==> config.mk <==
export PLATFORM = ihp-sg13g2
export DESIGN_NAME = regfile_write_arbiter
export DESIGN_NICKNAME = d
export VERILOG_FILES = /design/src/rtl/regfile_write_arbiter.sv
export SDC_FILE = /design/constraint.sdc
export NUM_CORES = 1
export LEC_CHECK = 0
export ABC_AREA = 1
export ABC_CLOCK_PERIOD_IN_PS = 6600
export BUFFER_PORTS_ARGS = -buffer_cell sg13g2_buf_2
export CAP_MARGIN = 20
export CORE_MARGIN = 35
export CORE_UTILIZATION = 54
export CTS_CLUSTER_SIZE = 8
export DETAILED_ROUTE_END_ITERATION = 7
export PLACE_DENSITY = 0.88
export SKIP_LAST_GASP = 1
export SLEW_MARGIN = 20
export SYNTH_ARGS = -nofsm -noshare
export SYNTH_HDL_FRONTEND = slang
export SYNTH_SLANG_ARGS = --single-unit
==> constraint.sdc <==
create_clock -name clk -period 6.6 [get_ports clk]
set_clock_uncertainty 0.2 [all_clocks]
set_input_delay 1.32 -clock clk [delete_from_list [all_inputs] [get_ports clk]]
set_output_delay 1.32 -clock clk [all_outputs]
set_load 0.02 [all_outputs]
==> src/rtl/regfile_write_arbiter.sv <==
// Write-port arbiter for the 32x64 register bank.
// Sweeps X0..X30 after reset, then shares we3/wa3/wd3 between two requesters.
module regfile_write_arbiter #(
    parameter bit          INIT_EN      = 1'b1,
    parameter logic [63:0] INIT_VALUE   = 64'd0,
    parameter int unsigned STARVE_LIMIT = 4
) (
    input  logic        clk,
    input  logic        reset,
    input  logic        r0_valid,
    output logic        r0_ready,
    input  logic [4:0]  r0_addr,
    input  logic [63:0] r0_data,
    input  logic        r1_valid,
    output logic        r1_ready,
    input  logic [4:0]  r1_addr,
    input  logic [63:0] r1_data,
    output logic        init_busy,
    output logic        we3,
    output logic [4:0]  wa3,
    output logic [63:0] wd3
);

    localparam logic [0:0] S_INIT    = 1'b0;
    localparam logic [0:0] S_RUN     = 1'b1;
    localparam logic [0:0] S_RST     = INIT_EN ? S_INIT : S_RUN;
    localparam logic [3:0] LIMIT     = 4'(STARVE_LIMIT);
    localparam logic [4:0] XZR       = 5'd31;
    localparam logic [4:0] LAST_INIT = 5'd30;

    logic [0:0]  state_q, state_d;
    logic [4:0]  init_cnt_q, init_cnt_d;
    logic [3:0]  starve_cnt_q, starve_cnt_d;
    logic        we3_q, we3_d;
    logic [4:0]  wa3_q, wa3_d;
    logic [63:0] wd3_q, wd3_d;

    logic in_run;
    logic force1;
    logic r0_fire;
    logic r1_fire;

    // Handshake: r0 has priority unless r1 has been starved too long
    always_comb begin
        in_run   = (state_q == S_RUN) & ~reset;
        force1   = (starve_cnt_q == LIMIT) & r1_valid;
        r0_ready = in_run & ~force1;
        r1_ready = in_run & (force1 | ~r0_valid);
        r0_fire  = r0_valid & r0_ready;
        r1_fire  = r1_valid & r1_ready;
    end

    assign init_busy = (state_q == S_INIT);
    assign we3       = we3_q;
    assign wa3       = wa3_q;
    assign wd3       = wd3_q;

    // Next-state: init sweep, grant selection and starvation counting
    always_comb begin
        state_d      = state_q;
        init_cnt_d   = init_cnt_q;
        starve_cnt_d = starve_cnt_q;
        we3_d        = 1'b0;
        wa3_d        = wa3_q;
        wd3_d        = wd3_q;
        unique case (state_q)
            S_INIT: begin
                we3_d      = 1'b1;
                wa3_d      = init_cnt_q;
                wd3_d      = INIT_VALUE;
                init_cnt_d = init_cnt_q + 5'd1;
                if (init_cnt_q == LAST_INIT) begin
                    state_d = S_RUN;
                end
            end
            S_RUN: begin
                if (r0_fire) begin
                    wa3_d = r0_addr;
                    wd3_d = r0_data;
                    we3_d = (r0_addr != XZR);
                end else if (r1_fire) begin
                    wa3_d = r1_addr;
                    wd3_d = r1_data;
                    we3_d = (r1_addr != XZR);
                end
                if (r1_fire || !r1_valid) begin
                    starve_cnt_d = 4'd0;
                end else if (r0_fire && (starve_cnt_q < LIMIT)) begin
                    starve_cnt_d = starve_cnt_q + 4'd1;
                end
            end
        endcase
    end

    // State and registered write-port outputs; reset drops any in-flight write
    always_ff @(posedge clk or posedge reset) begin
        if (reset) begin
            state_q      <= S_RST;
            init_cnt_q   <= 5'd0;
            starve_cnt_q <= 4'd0;
            we3_q        <= 1'b0;
            wa3_q        <= 5'd0;
            wd3_q        <= 64'd0;
        end else begin
            state_q      <= state_d;
            init_cnt_q   <= init_cnt_d;
            starve_cnt_q <= starve_cnt_d;
            we3_q        <= we3_d;
            wa3_q        <= wa3_d;
            wd3_q        <= wd3_d;
        end
    end

endmodule

==> ihp-sg13g2_excerpts/config.mk <==
# From ihp-sg13g2/config.mk (excerpt)
# The design's config.mk overrides what is set with ?=.
export DONT_USE_CELLS += \
sg13g2_lgcp_1 \
sg13g2_sighold \
sg13g2_slgcp_1 \
sg13g2_dfrbp_2
export IO_PLACER_V ?= Metal2
export IO_PLACER_H ?= Metal3
export MIN_ROUTING_LAYER    ?= Metal2
export MAX_ROUTING_LAYER    ?= Metal5
==> ihp-sg13g2_excerpts/tech.lef <==
# From ihp-sg13g2/lef/sg13g2_tech.lef (excerpt)
LAYER Metal2
  TYPE ROUTING ;
  DIRECTION VERTICAL ;
  PITCH 0.48 ;
  WIDTH 0.20 ;
END Metal2
LAYER Metal3
  TYPE ROUTING ;
  DIRECTION HORIZONTAL ;
  PITCH 0.42 ;
  WIDTH 0.20 ;
END Metal3
LAYER Metal4
  TYPE ROUTING ;
  DIRECTION VERTICAL ;
  PITCH 0.48 ;
  WIDTH 0.20 ;
END Metal4
LAYER Metal5
  TYPE ROUTING ;
  DIRECTION HORIZONTAL ;
  PITCH 0.42 ;
  WIDTH 0.20 ;
END Metal5
# From ihp-sg13g2/lef/sg13g2_stdcell.lef (excerpt)
SITE CoreSite
  CLASS CORE ;
  SIZE 0.48 BY 3.78 ;
END CoreSite
==> ihp-sg13g2_excerpts/setRC.tcl <==
# From ihp-sg13g2/setRC.tcl (excerpt)
# Resistance in kohm and capacitance in pF, per um of wire. Final timing uses extracted values instead.
set_layer_rc -layer Metal2 -resistance 2.53519E-03 -capacitance 1.69121E-04
set_layer_rc -layer Metal3 -resistance 1.54329E-03 -capacitance 1.82832E-04
set_layer_rc -layer Metal4 -resistance 6.31424E-04 -capacitance 1.66454E-04
set_layer_rc -layer Metal5 -resistance 6.84051E-04 -capacitance 8.57431E-05
set_wire_rc -signal -resistance 2.07259E-03 -capacitance 1.73072E-04
set_wire_rc -clock -resistance 2.48603E-03 -capacitance 1.44812E-04
==> ihp-sg13g2_excerpts/cells.lib <==
/* Parts of the Liberty data used for synthesis and timing (excerpt, values as in the source). It
   holds, for a selection of cell families, the type with the most instances after synthesis of the
   first run. Some cells of the worst setup path after synthesis of the first run are included.
   Delay tables are given for some arcs of that path, cut to the rows and columns near its slews and
   loads. Other cells, attributes and tables are omitted. */
/* ihp-sg13g2/lib/sg13g2_stdcell_typ_1p20V_25C.lib */
library (sg13g2_stdcell_typ_1p20V_25C) {
  delay_model : table_lookup;
  capacitive_load_unit (1,pf);
  leakage_power_unit : "1pW";
  time_unit : "1ns";
  voltage_unit : "1V";
  nom_temperature : 25;
  nom_voltage : 1.2;
  operating_conditions (sg13g2_stdcell_typ_1p20V_25C) {
    process : 1;
    temperature : 25;
    voltage : 1.2;
  }
  lu_table_template (TIMING_DELAY_7x7ds1) {
    variable_1 : input_net_transition;
    variable_2 : total_output_net_capacitance;
  }
  cell (sg13g2_buf_1) {
    area : 7.2576;
    cell_leakage_power : 110.317;
    pin (X) {
      direction : "output";
      function : "A";
    }
    pin (A) {
      direction : "input";
      capacitance : 0.00226339;
    }
  }
  cell (sg13g2_dfrbpq_1) {
    area : 48.9888;
    cell_leakage_power : 510.516;
    pin (Q) {
      direction : "output";
      function : "IQ";
    }
    pin (CLK) {
      direction : "input";
      capacitance : 0.00276968;
    }
    pin (D) {
      direction : "input";
      capacitance : 0.00141962;
    }
    pin (RESET_B) {
      direction : "input";
      capacitance : 0.00508666;
    }
    ff (IQ,IQN) {
      clear : "RESET_B'";
      clocked_on : "CLK";
      next_state : "D";
    }
  }
  cell (sg13g2_inv_1) {
    area : 5.4432;
    cell_leakage_power : 63.0032;
    pin (Y) {
      direction : "output";
      function : "!(A)";
    }
    pin (A) {
      direction : "input";
      capacitance : 0.00286745;
    }
  }
  cell (sg13g2_inv_2) {
    area : 7.2576;
    pin (Y) {
      direction : "output";
      function : "!(A)";
      timing () {
        related_pin : "A";
        timing_sense : negative_unate;
        timing_type : combinational;
        cell_rise (TIMING_DELAY_7x7ds1) {
          index_1 ("0.0186, 0.0966");
          index_2 ("0.001, 0.0468");
          values ( \
            "0.0178818, 0.0843021", \
            "0.0336635, 0.126716" \
          );
        }
      }
    }
    pin (A) {
      direction : "input";
      capacitance : 0.00567488;
    }
  }
  cell (sg13g2_nand2_1) {
    area : 7.2576;
    cell_leakage_power : 81.2456;
    pin (Y) {
      direction : "output";
      function : "!(A*B)";
      timing () {
        related_pin : "A";
        timing_sense : negative_unate;
        timing_type : combinational;
        cell_rise (TIMING_DELAY_7x7ds1) {
          index_1 ("0.0186, 0.0966");
          index_2 ("0.001, 0.0234, 0.039");
          values ( \
            "0.022718, 0.0868603, 0.130096", \
            "0.0437056, 0.129513, 0.174291" \
          );
        }
      }
      timing () {
        related_pin : "B";
        timing_sense : negative_unate;
        timing_type : combinational;
        cell_fall (TIMING_DELAY_7x7ds1) {
          index_1 ("0.0186, 0.0966");
          index_2 ("0.001, 0.0234");
          values ( \
            "0.0350609, 0.128175", \
            "0.0596944, 0.16506" \
          );
        }
      }
    }
    pin (A) {
      direction : "input";
      capacitance : 0.00288593;
    }
    pin (B) {
      direction : "input";
      capacitance : 0.00297812;
    }
  }
  cell (sg13g2_nand2_2) {
    area : 10.8864;
    pin (Y) {
      direction : "output";
      function : "!(A*B)";
      timing () {
        related_pin : "A";
        timing_sense : negative_unate;
        timing_type : combinational;
        cell_fall (TIMING_DELAY_7x7ds1) {
          index_1 ("0.0186, 0.0966, 0.174");
          index_2 ("0.001, 0.0468");
          values ( \
            "0.027759, 0.128487", \
            "0.0486642, 0.169885", \
            "0.0604594, 0.205843" \
          );
        }
      }
    }
    pin (A) {
      direction : "input";
      capacitance : 0.00559162;
    }
    pin (B) {
      direction : "input";
      capacitance : 0.00571313;
    }
  }
  cell (sg13g2_nor2b_1) {
    area : 9.072;
    pin (Y) {
      direction : "output";
      function : "!(A+!B_N)";
      timing () {
        related_pin : "A";
        timing_sense : negative_unate;
        timing_type : combinational;
        cell_rise (TIMING_DELAY_7x7ds1) {
          index_1 ("0.0186, 0.0966, 0.174");
          index_2 ("0.001, 0.0234");
          values ( \
            "0.035322, 0.168088", \
            "0.0582541, 0.20336", \
            "0.0706163, 0.236802" \
          );
        }
      }
    }
    pin (A) {
      direction : "input";
      capacitance : 0.00292348;
    }
    pin (B_N) {
      direction : "input";
      capacitance : 0.00226593;
    }
  }
}
### Cells and area after synthesis of the first run, for the excerpt's cell types

Instances and area
* nand2_1: count 282, area 2046.6 sq um
* dfrbpq_1: count 80, area 3919.1 sq um
* buf_1: count 21, area 152.4 sq um
* inv_1: count 16, area 87.1 sq um
* nand2_2: count 14, area 152.4 sq um
* nor2b_1: count 6, area 54.4 sq um
* inv_2: count 3, area 21.8 sq um
* other types (14): count 202, area 1974.1 sq um
* total: count 624, area 8407.9 sq um

### Cell delays on the worst setup path before layout of the first run

OpenSTA, ideal clock, no wires.

* path kind: input -> output
* input arrival: 1.3200 ns

Arc by arc
* nand2_1: pins B to Y, edge in and out rise to fall, input transition 0.0000 ns, fanout 1, load 0.0028 pF, cell delay 0.0366 ns
* nor2b_1: pins A to Y, edge in and out fall to rise, input transition 0.0385 ns, fanout 2, load 0.0087 pF, cell delay 0.0877 ns
* nand2_2: pins A to Y, edge in and out rise to fall, input transition 0.0923 ns, fanout 5, load 0.0142 pF, cell delay 0.0821 ns
* nand2_1: pins A to Y, edge in and out fall to rise, input transition 0.0654 ns, fanout 2, load 0.0087 pF, cell delay 0.0617 ns
* nand2_2: pins A to Y, edge in and out rise to fall, input transition 0.0534 ns, fanout 2, load 0.0084 pF, cell delay 0.0549 ns
* inv_2: pins A to Y, edge in and out fall to rise, input transition 0.0492 ns, fanout 3, load 0.0259 pF, cell delay 0.0659 ns

* arrival time: 1.7090 ns
* required time: 5.0800 ns
* path slack: 3.3710 ns

==> metrics.txt, run 1 <==
Reg clk slew, reported paths=0.03 ns; DRT antenna net count=0; most common cell after layout, fill and taps aside=nand2_1; Non-Filler Instances=884; Sw Share=22.18%; NumNets Final=1028; leakage power=330.3 nW; most frequent cells in the layout=282 x nand2_1, 214 x buf_2, 137 x nand3_1; clk root buf=buf_4; CP arrival=1.97 ns; initial antenna violation count=0; Die Span X=194.8 um; row count=32; Metal3 Use GR=12.53%; Top Usage Layer GRT=Metal2; Syn Inst Count=624; vias in the first global route=5066; largest net degree at the start of global routing=17; CP Capture Point=r1_ready; #FFs+latches synth=80; fin worst setup slack=3.110 ns; routed wl Metal4=1487 um; clock tree from TritonCTS=done; post-synth cell types=21; Syn-to-layout area delta=28.31%; Compound-Gate Fraction of Synth Area=1.122%; Switching Power=0.0002857 W; min cycle time layout=3.490 ns; min-delay worst type=reg -> reg; WL Metal2=14590 um; internal cell power=0.001002 W; cell family with most CP delay=simple AND/OR/NAND/NOR gates; setup violators final=0; sequential-to-total area share from yosys stat=46.61%; # Taps=0; share of layout cells above drive strength 1=28.39%; gr usage total=8.945%; Buffers & Inverters on Critical Path=3; largest family of logic cells by synthesized area=simple AND/OR/NAND/NOR gates; Clock Path Buffers=2; combinational power share=18.0%; max-fanout violation count=1; Setup Slack @ Placement=3.120 ns; DRT Wirelength=26660 um; setup bufs post-CTS=0; Synth Area per Inst=13.47 sq um; Worst Hold Launch=starve_cnt_q[3]$_DFFE_PP0P_; routed vias=5145; Die Area=0.03794 sq mm; n_diodes=0; outcome=finished, violations left; CTS H-tree depth=4; clk sinks=80; Port Buf Inserts=214; Pwr Density=119.4 mW/mm^2; global routing usage on Metal4=0.6515%; Worst Path Required=5.08 ns; DRC Markers=0; flop-to-flop setup slack=4.29 ns; Max transition margin=86.51%; total clock buffers created by CTS=17; Via density=5.820; # Max-Cap Violations=0; Post-Syn Area=0.008408 sq mm; maximum clock rate=286.5 MHz; Largest stage delay, worst path=0.11 ns; Initial Utilization=55.91%; cts repair resizes=0; Post-CTS Hold Fix Bufs=0; Worst Reg2Reg Path Length in Cells=13; r2r endpoint=wd3[36]$_DFFE_PP0P_; WHS=0.07606 ns; final hold violation count=0; critical path depth in cells=8; crit path launch=r1_valid; critical path class=in -> out; setup tns final=0 ns; post-synthesis simple-gate area fraction=44.02%; core area=0.01504 sq mm; routed length per instance=30.16 um; crit-path max FO=5; HPWL Detailed=22030 um; cell count after placement=867; Tcrit/Tclk final=52.88%; Pre-antenna DRT Iters=4; startpoint types=primary input; grt ovf=0; post-synthesis xor/xnor area fraction=0.6905%; CP endpoint kind=primary output; failing checks=max-fanout violations; Clock Latency Late Sink=0.33 ns; sequential fraction of design power=58.2%; I/O pin count=215; Metal2 track demand over resource=23.88%; first-pass GRT wire length=38270 um; worst flop-to-flop path startpoint=state_q$_DFF_PP0_; WL Metal3=10570 um; actual slew at the worst max-slew pin=0.3382 ns; syn nets=766; initial drt markers=408; Syn. warnings=1; Peak VDD IR=3973 uV; multiplexer area fraction after synthesis=0%; fin. max-slew vios=0; GP Congestion=0.5943; worst-path cell chain=buf_2, nand2_1, nor2b_1, nand2_2, nand2_1, nand2_2, inv_2, buf_2; die height=194.8 um; worst-path cell with the longest stage delay=nand2_2; RSZ-0062 raised after global routing=no; clock share of power=23.9%
-- cells in the mapped netlist, drive strengths merged --
| cell | n | area (sq um) |
|---|---|---|
| nand3 | 137 | 1243 |
| dfrbpq | 80 | 3919 |
| xnor2 | 4 | 58.06 |
| nor2 | 12 | 90.72 |
| nand2 | 296 | 2199 |
| a21o | 1 | 12.70 |
| a21oi | 5 | 45.36 |
| inv | 21 | 130.6 |
| buf | 47 | 504.4 |
| nand2b | 1 | 9.072 |
| o21ai | 4 | 36.29 |
| nand4 | 8 | 87.09 |
| nor3 | 2 | 18.14 |
| nor2b | 6 | 54.43 |
-- cell families after synthesis --
| family | count (synthesis) |
|---|---|
| AND/OR/NAND/NOR | 462 |
| flip-flops | 80 |
| buffers and inverters | 68 |
| AO/OA/AOI/OAI | 10 |
| XOR/XNOR | 4 |
-- through the flow --
step	utilization (%)	instance area, sq um	power (W)
3_3_place_gp	69.14	10400	0.0009756
4_1_cts	71.74	10790	0.001294
3_5_place_dp	69.14	10400	0.0009838
2_1_floorplan	-	8408	0.0008719
6_report	71.74	10790	0.001288
5_1_grt	71.74	10790	0.001334
-- power groups by stage --
stage	logic [W]	registers (W)	clock network, W
2_1_floorplan	0.0000849	0.000787	0
6_report	0.000231	0.000749	0.000307
5_1_grt	0.000252	0.000753	0.000328
3_5_place_dp	0.000231	0.000753	0
3_3_place_gp	0.000225	0.000750	0
4_1_cts	0.000234	0.000749	0.000311
-- final cells by class --
| type | count | area (sq um) |
|---|---|---|
| Sequential cell | 80 | 3919 |
| Inverter | 21 | 130.6 |
| Clock buffer | 17 | 391.9 |
| Fill cell | 763 | 4249 |
| Timing Repair Buffer | 290 | 2493 |
| Multi-Input combinational cell | 476 | 3854 |
-- state kept, by name, summed over array words and instances, names as in the netlist --
register,flops
wd3,64
we3,1
wa3,5
state_q,1
starve_cnt_q,4
init_cnt_q,5
-- how the worst min path moves through the flow --
stage | endpoint | slack (ns) | cells after the start
after detailed placement | starve_cnt_q[3]$_DFFE_PP0P_ | 0.06 | 2
after CTS | starve_cnt_q[3]$_DFFE_PP0P_ | 0.08 | 2
after global routing | starve_cnt_q[3]$_DFFE_PP0P_ | 0.1 | 2
final | starve_cnt_q[3]$_DFFE_PP0P_ | 0.08 | 2
after floorplan | starve_cnt_q[3]$_DFFE_PP0P_ | 0.05 | 2
after global placement | starve_cnt_q[3]$_DFFE_PP0P_ | 0.06 | 2
-- worst min-delay path, delay by kind of cell, from the launching register on --
kind / cells / cell delay, ns
flops: 1 / 0.17
buf+inv: 1 / 0.04
compound gates: 1 / 0.03
-- layer usage --
| layer | vias up | share of wire (%) |
|---|---|---|
| Metal1 | 2585 | - |
| Metal2 | 2360 | 55 |
| Metal3 | 198 | 40 |
| Metal4 | 2 | 5.6 |
| Metal5 | - | 0.041 |
No activity file was read; power rests on OpenSTA's default activity.
==> run 2: changes to the inputs <==
- ABC_CLOCK_PERIOD_IN_PS: 6600 -> 3070
- CORE_UTILIZATION: 54 -> 45
- PLACE_DENSITY: 0.88 -> 0.78
- clock period: 6.6 -> 3.07 ns (I/O delays scaled with it)
==> run 2 against run 1 <==
  * The run still ends with max-fanout violations unresolved
  * Critical path depth rose by 3
  * Combinational power up 110%
  * Via count is 2.5% lower
  * Non-clock buffer count rose by 4
  * Cell count rose by 0.45%
  * Critical endpoint is now wd3[40]$_DFFE_PP0P_
==> metrics.txt, run 2 (synthesis results as in run 1) <==
outcome=finished, violations left (unchanged); failing checks=max-fanout violations (unchanged); setup bufs post-CTS=0 (unchanged); leakage power=512.1 nW (was 330.3 nW); die height=206.7 um (was 194.8 um); critical path class=in -> reg (was in -> out); most common cell after layout, fill and taps aside=nand2_1 (unchanged); largest net degree at the start of global routing=17 (unchanged); initial antenna violation count=0 (unchanged); Clock Latency Late Sink=0.32 ns (was 0.33 ns); Initial Utilization=46.62% (was 55.91%); Port Buf Inserts=214 (unchanged); share of layout cells above drive strength 1=28.49% (was 28.39%); min cycle time layout=2.151 ns; # Max-Cap Violations=0 (unchanged); core area=0.01804 sq mm (was 0.01504 sq mm); max-fanout violation count=1 (unchanged); crit-path max FO=8 (was 5); clock share of power=23.7% (was 23.9%); FILL cells=1016 (was 763); Peak VDD IR=5403 uV (was 3973 uV); CTS H-tree depth=4 (unchanged); GP Congestion=0.5916 (was 0.5943); Max transition margin=83.80% (was 86.51%); vias in the first global route=4928 (was 5066); Post-CTS Hold Fix Bufs=0 (unchanged); Pwr Density=254.2 mW/mm^2 (was 119.4 mW/mm^2); setup violators final=0 (unchanged); Final Cell Area=0.01082 sq mm (was 0.01079 sq mm); most frequent cells in the layout=282 x nand2_1, 216 x buf_2, 137 x nand3_1 (was 282 x nand2_1, 214 x buf_2, 137 x nand3_1); first-pass GRT wire length=36330 um (was 38270 um); grt ovf=0 (unchanged); min-delay worst type=reg -> reg (unchanged); WHS=0.07573 ns (was 0.07606 ns); DP Area=0.01043 sq mm (was 0.01040 sq mm); internal cell power=0.002154 W (was 0.001002 W); routed length per instance=28.89 um (was 30.16 um); Reg clk slew, reported paths=0.03 ns (about the same); Die Span X=206.7 um (was 194.8 um); sequential fraction of design power=58.5% (was 58.2%); setup tns final=0 ns (unchanged); combinational power share=17.8% (was 18.0%); Clock Path Buffers=2 (unchanged); startpoint types=primary input (unchanged); CP arrival=2.16 ns (was 1.97 ns); CP endpoint kind=register (was primary output); final hold violation count=0 (unchanged); Sw Share=21.64% (was 22.18%); NumNets Final=1032 (was 1028); DRT antenna net count=0 (unchanged); Util after Layout=60.00% (was 71.74%); Switching Power=0.0005952 W (was 0.0002857 W); Worst Reg2Reg Path Length in Cells=11 (was 13); total design power=0.002750 W (was 0.001288 W); Syn-to-layout area delta=28.70% (was 28.31%); routed vias=5018 (was 5145); CP Capture Point=wd3[40]$_DFFE_PP0P_ (was r1_ready); I/O pin count=215 (unchanged); total clock buffers created by CTS=17 (unchanged); max reg flops=64 (unchanged); # Taps=0 (unchanged); row count=35 (was 32); HPWL Detailed=22260 um (was 22030 um); clk sinks=80 (unchanged); Tcrit/Tclk final=70.05%; actual slew at the worst max-slew pin=0.4061 ns (was 0.3382 ns); r2r endpoint=wd3[40]$_DFFE_PP0P_ (was wd3[36]$_DFFE_PP0P_); cts repair resizes=0 (unchanged); DRT Wirelength=25650 um (was 26660 um); clock tree from TritonCTS=done (unchanged); worst flop-to-flop path startpoint=state_q$_DFF_PP0_ (unchanged); flop-to-flop setup slack=1.05 ns (was 4.29 ns); fin. max-slew vios=0 (unchanged); crit path launch=reset (was r1_valid); Pre-antenna DRT Iters=5 (was 4); Via density=5.651 (was 5.820); Worst Path Required=3.08 ns (was 5.08 ns); clk root buf=buf_4 (unchanged); gr usage total=7.700% (was 8.945%); initial drt markers=265 (was 408); Die Area=0.04272 sq mm (was 0.03794 sq mm); RSZ-0062 raised after global routing=no (unchanged); DRC Markers=0 (unchanged); n_diodes=0 (unchanged); maximum clock rate=465.0 MHz
-- run 2: cell count changes in the layout (fill, tap and decap cells not counted), sizes merged --
cell,delta
buf,+4
-- run 2: layout make-up --
class                   count  area (sq um)  share of cell area [%]
repair buffers            294          2526                   23.34
clock buffers              17         391.9                   3.622
inverters                  21         130.6                   1.207
multi-input cells         476          3854                   35.61
flip-flops and latches     80          3919                   36.22
-- run 2: metrics by stage --
stage	setup WS (ns)	instances
after floorplan	0.6602	624
after global placement	0.7197	871
after detailed placement	0.6242	871
after CTS	0.9647	888
after global routing	0.7944	888
final	0.9193	888
-- run 2: critical path, stage by stage --
cell     delay (ns)
buf_2          0.07
nor2_2         0.15
nand3_1        0.39
nand2_2        0.16
inv_4          0.06
nand2_2        0.09
buf_2          0.16
buf_2          0.14
buf_1          0.17
nand2_1        0.11
nand2_1        0.04
-- run 2: power by group through the flow --
stage	Combinational, W	Clock, W	Sequential, W
floorplan	0.000183	0	0.00169
global placement	0.000486	0	0.00162
detailed placement	0.000496	0	0.00162
CTS	0.000498	0.000665	0.00161
global route	0.000537	0.000705	0.00162
finish	0.000489	0.000653	0.00161
-- run 2: worst min path at each step --
| stage | cells after the start | end | start |
|---|---|---|---|
| 3_5_place_dp | 2 | starve_cnt_q[3]$_DFFE_PP0P_ | starve_cnt_q[3]$_DFFE_PP0P_ |
| 5_1_grt | 2 | starve_cnt_q[3]$_DFFE_PP0P_ | starve_cnt_q[3]$_DFFE_PP0P_ |
| 4_1_cts | 2 | starve_cnt_q[3]$_DFFE_PP0P_ | starve_cnt_q[3]$_DFFE_PP0P_ |
| 6_report | 2 | starve_cnt_q[3]$_DFFE_PP0P_ | starve_cnt_q[3]$_DFFE_PP0P_ |
| 2_1_floorplan | 2 | starve_cnt_q[3]$_DFFE_PP0P_ | starve_cnt_q[3]$_DFFE_PP0P_ |
| 3_3_place_gp | 2 | starve_cnt_q[3]$_DFFE_PP0P_ | starve_cnt_q[3]$_DFFE_PP0P_ |
-- run 2: routing by layer --
| metal | vias to the layer above | global-route usage [%] | routed length, um |
|---|---|---|---|
| Metal1 | 2595 | - | - |
| Metal2 | 2284 | 20.28 | 14210 |
| Metal3 | 137 | 11.37 | 10640 |
| Metal4 | 2 | 0.09234 | 802 |
| Metal5 | - | 0 | 1 |
==> run 3: changes to the inputs <==
- ABC_CLOCK_PERIOD_IN_PS: 3070 -> 1950
- clock period: 3.07 -> 1.95 ns (I/O delays scaled with it)
==> run 3 against run 2 <==
  * The run still ends with max-fanout violations unresolved
  * Sequential power grew 57%
  * Worst setup slack got worse by 0.68 ns
  * Die area is the same
  * Via count down 1.1%
  * Flip-flop and latch count stayed put
  * Total power grew 58%
  * Global-route usage increased by 0.13 points
  * Count of clock-buffer cells in the layout is the same
  * Clock power is 58% higher
  * Critical path depth is 5 lower
  * Hold slack about the same
  * Register-to-register slack lost 0.78 ns
  * Critical path type is now reg -> out
  * Largest cell class unchanged
  * Highest routed layer is now Metal4
==> metrics.txt, run 3 (synthesis results as in run 1) <==
fin. max-slew vios=0 (unchanged); Buffers & Inverters on Critical Path=4 (was 5); most common cell after layout, fill and taps aside=nand2_1 (unchanged); critical path class=reg -> out (was in -> reg); DRT Wirelength=25870 um (was 25650 um); clock tree from TritonCTS=done (unchanged); worst-path cell chain=inv_4, nor2_2, buf_1, nand2_2, inv_2, buf_2 (was buf_2, nor2_2, nand3_1, nand2_2, inv_4, nand2_2, buf_2, buf_2, buf_1, nand2_1, nand2_1); Initial Utilization=46.62% (unchanged); crit-path max FO=7 (was 8); n_diodes=0 (unchanged); Die Area=0.04272 sq mm (unchanged); GP Congestion=0.6107 (was 0.5916); # Max-Cap Violations=0 (unchanged); first-pass GRT wire length=37120 um (was 36330 um); Die Span X=206.7 um (unchanged); Clock Path Buffers=2 (unchanged); actual slew at the worst max-slew pin=0.2290 ns (was 0.4061 ns); setup tns final=0 ns (unchanged); CTS H-tree depth=4 (unchanged); grt ovf=0 (unchanged); Port Buf Inserts=214 (unchanged); initial drt markers=313 (was 265); row count=35 (unchanged); routed length per instance=28.58 um (was 28.89 um); final hold violation count=0 (unchanged); maximum clock rate=583.8 MHz; Metal3 Use GR=11.65% (was 11.37%); most frequent cells in the layout=282 x nand2_1, 223 x buf_2, 137 x nand3_1 (was 282 x nand2_1, 216 x buf_2, 137 x nand3_1); cts repair resizes=0 (unchanged); setup bufs post-CTS=0 (unchanged); NumNets Final=1049 (was 1032); Tcrit/Tclk final=87.84%; Metal2 track demand over resource=20.63% (was 20.28%); setup violators final=0 (unchanged); Top Usage Layer GRT=Metal2 (unchanged); CP endpoint kind=primary output (was register); share of layout cells above drive strength 1=29.28% (was 28.49%); startpoint types=register (was primary input); max-fanout violation count=1 (unchanged); total design power=0.004350 W (was 0.002750 W); worst-path cell with the longest stage delay=dfrbpq_1 (was nand3_1); HPWL Detailed=22620 um (was 22260 um); Worst Path Required=1.36 ns (was 3.08 ns); min cycle time layout=1.713 ns; max reg flops=64 (unchanged); die height=206.7 um (unchanged); gr usage total=7.834% (was 7.700%); routed vias=4963 (was 5018); largest net degree at the start of global routing=17 (unchanged); DRC Markers=0 (unchanged); Max transition margin=90.87% (was 83.80%); CP arrival=1.12 ns (was 2.16 ns); global routing usage on Metal4=0% (was 0.09234%); Syn-to-layout area delta=30.90% (was 28.70%); initial antenna violation count=0 (unchanged); Via density=5.484 (was 5.651); clk root buf=buf_4 (unchanged); # Taps=0 (unchanged); core area=0.01804 sq mm (unchanged); Final Cell Area=0.01101 sq mm (was 0.01082 sq mm); clk sinks=80 (unchanged); Reg clk slew, reported paths=0.03 ns (about the same); total clock buffers created by CTS=17 (unchanged); RSZ-0062 raised after global routing=no (unchanged); failing checks=max-fanout violations (unchanged); DRT antenna net count=0 (unchanged); vias in the first global route=5054 (was 4928); cell family with most CP delay=buffers and inverters (was simple AND/OR/NAND/NOR gates); I/O pin count=215 (unchanged); outcome=finished, violations left (unchanged); Pwr Density=395.2 mW/mm^2 (was 254.2 mW/mm^2); DP Area=0.01061 sq mm (was 0.01043 sq mm); leakage power=501.6 nW (was 512.1 nW); Post-CTS Hold Fix Bufs=0 (unchanged); Pre-antenna DRT Iters=5 (unchanged); Largest stage delay, worst path=0.28 ns (was 0.39 ns); Peak VDD IR=10720 uV (was 5403 uV); Clock Latency Late Sink=0.33 ns (was 0.32 ns); min-delay worst type=reg -> reg (unchanged)
-- run 3: cell count changes in the layout (fill, tap and decap cells not counted) --
| cell | change |
|---|---|
| buf_4 | +2 |
| buf_1 | +6 |
| buf_8 | +2 |
| inv_1 | -1 |
| inv_2 | +1 |
| buf_2 | +7 |
-- run 3: power breakdown --
part           switching, W  internal [W]
registers         0.0000760       0.00246
clock network      0.000413      0.000617
logic              0.000455      0.000331
total              0.000944       0.00341
-- run 3: worst register-to-register path, stage by stage (launching register included) --
cell and delay [ns]:
dfrbpq_1 0.23, nand2_1 0.07, nor2b_1 0.11, nand2_2 0.10, nand3_1 0.08, nand2_2 0.10
inv_4 0.06, buf_1 0.19, buf_1 0.22, nand3_1 0.14, nand2_1 0.06
-- run 3: cell type report --
| class | instances | area [sq um] |
|---|---|---|
| Inverter | 21 | 132.5 |
| Timing Repair Buffer | 311 | 2709 |
| Clock buffer | 17 | 391.9 |
| Sequential cell | 80 | 3919 |
| Multi-Input combinational cell | 476 | 3854 |
| Fill cell | 1019 | 7029 |
-- run 3: path summary, 6_finish.rpt --
path,startpoint,endpoint,slack [ns],cells after the start
hold / removal,starve_cnt_q[3]$_DFFE_PP0P_,starve_cnt_q[3]$_DFFE_PP0P_,0.08,2
setup reg to reg,starve_cnt_q[2]$_DFFE_PP0P_,wd3[44]$_DFFE_PP0P_,0.27,10
max in group asynchronous,reset,wd3[46]$_DFFE_PP0P_,0.91,4
min in group asynchronous,reset,we3$_DFF_PP0_,0.18,2
setup / recovery,state_q$_DFF_PP0_,r1_ready,0.24,6
hold reg to reg,starve_cnt_q[3]$_DFFE_PP0P_,starve_cnt_q[3]$_DFFE_PP0P_,0.08,2
-- run 3: per-stage QoR --
| step | hold WS, ns | setup slack (ns) | util [%] | std cells |
|---|---|---|---|---|
| after global routing | 0.09352 | 0.1238 | 61.03 | 905 |
| after detailed placement | 0.06643 | 0.02749 | 58.85 | 888 |
| final | 0.07568 | 0.2371 | 61.03 | 905 |
| after floorplan | 0.04903 | 0.3723 | - | 624 |
| after CTS | 0.07641 | 0.2150 | 61.03 | 905 |
| after global placement | 0.06039 | 0.1287 | 58.85 | 888 |
-- run 3: routing by layer --
metal	vias up	routed length, um
Metal1	2638	-
Metal4	0	657
Metal3	131	10780
Metal5	-	0
Metal2	2194	14430
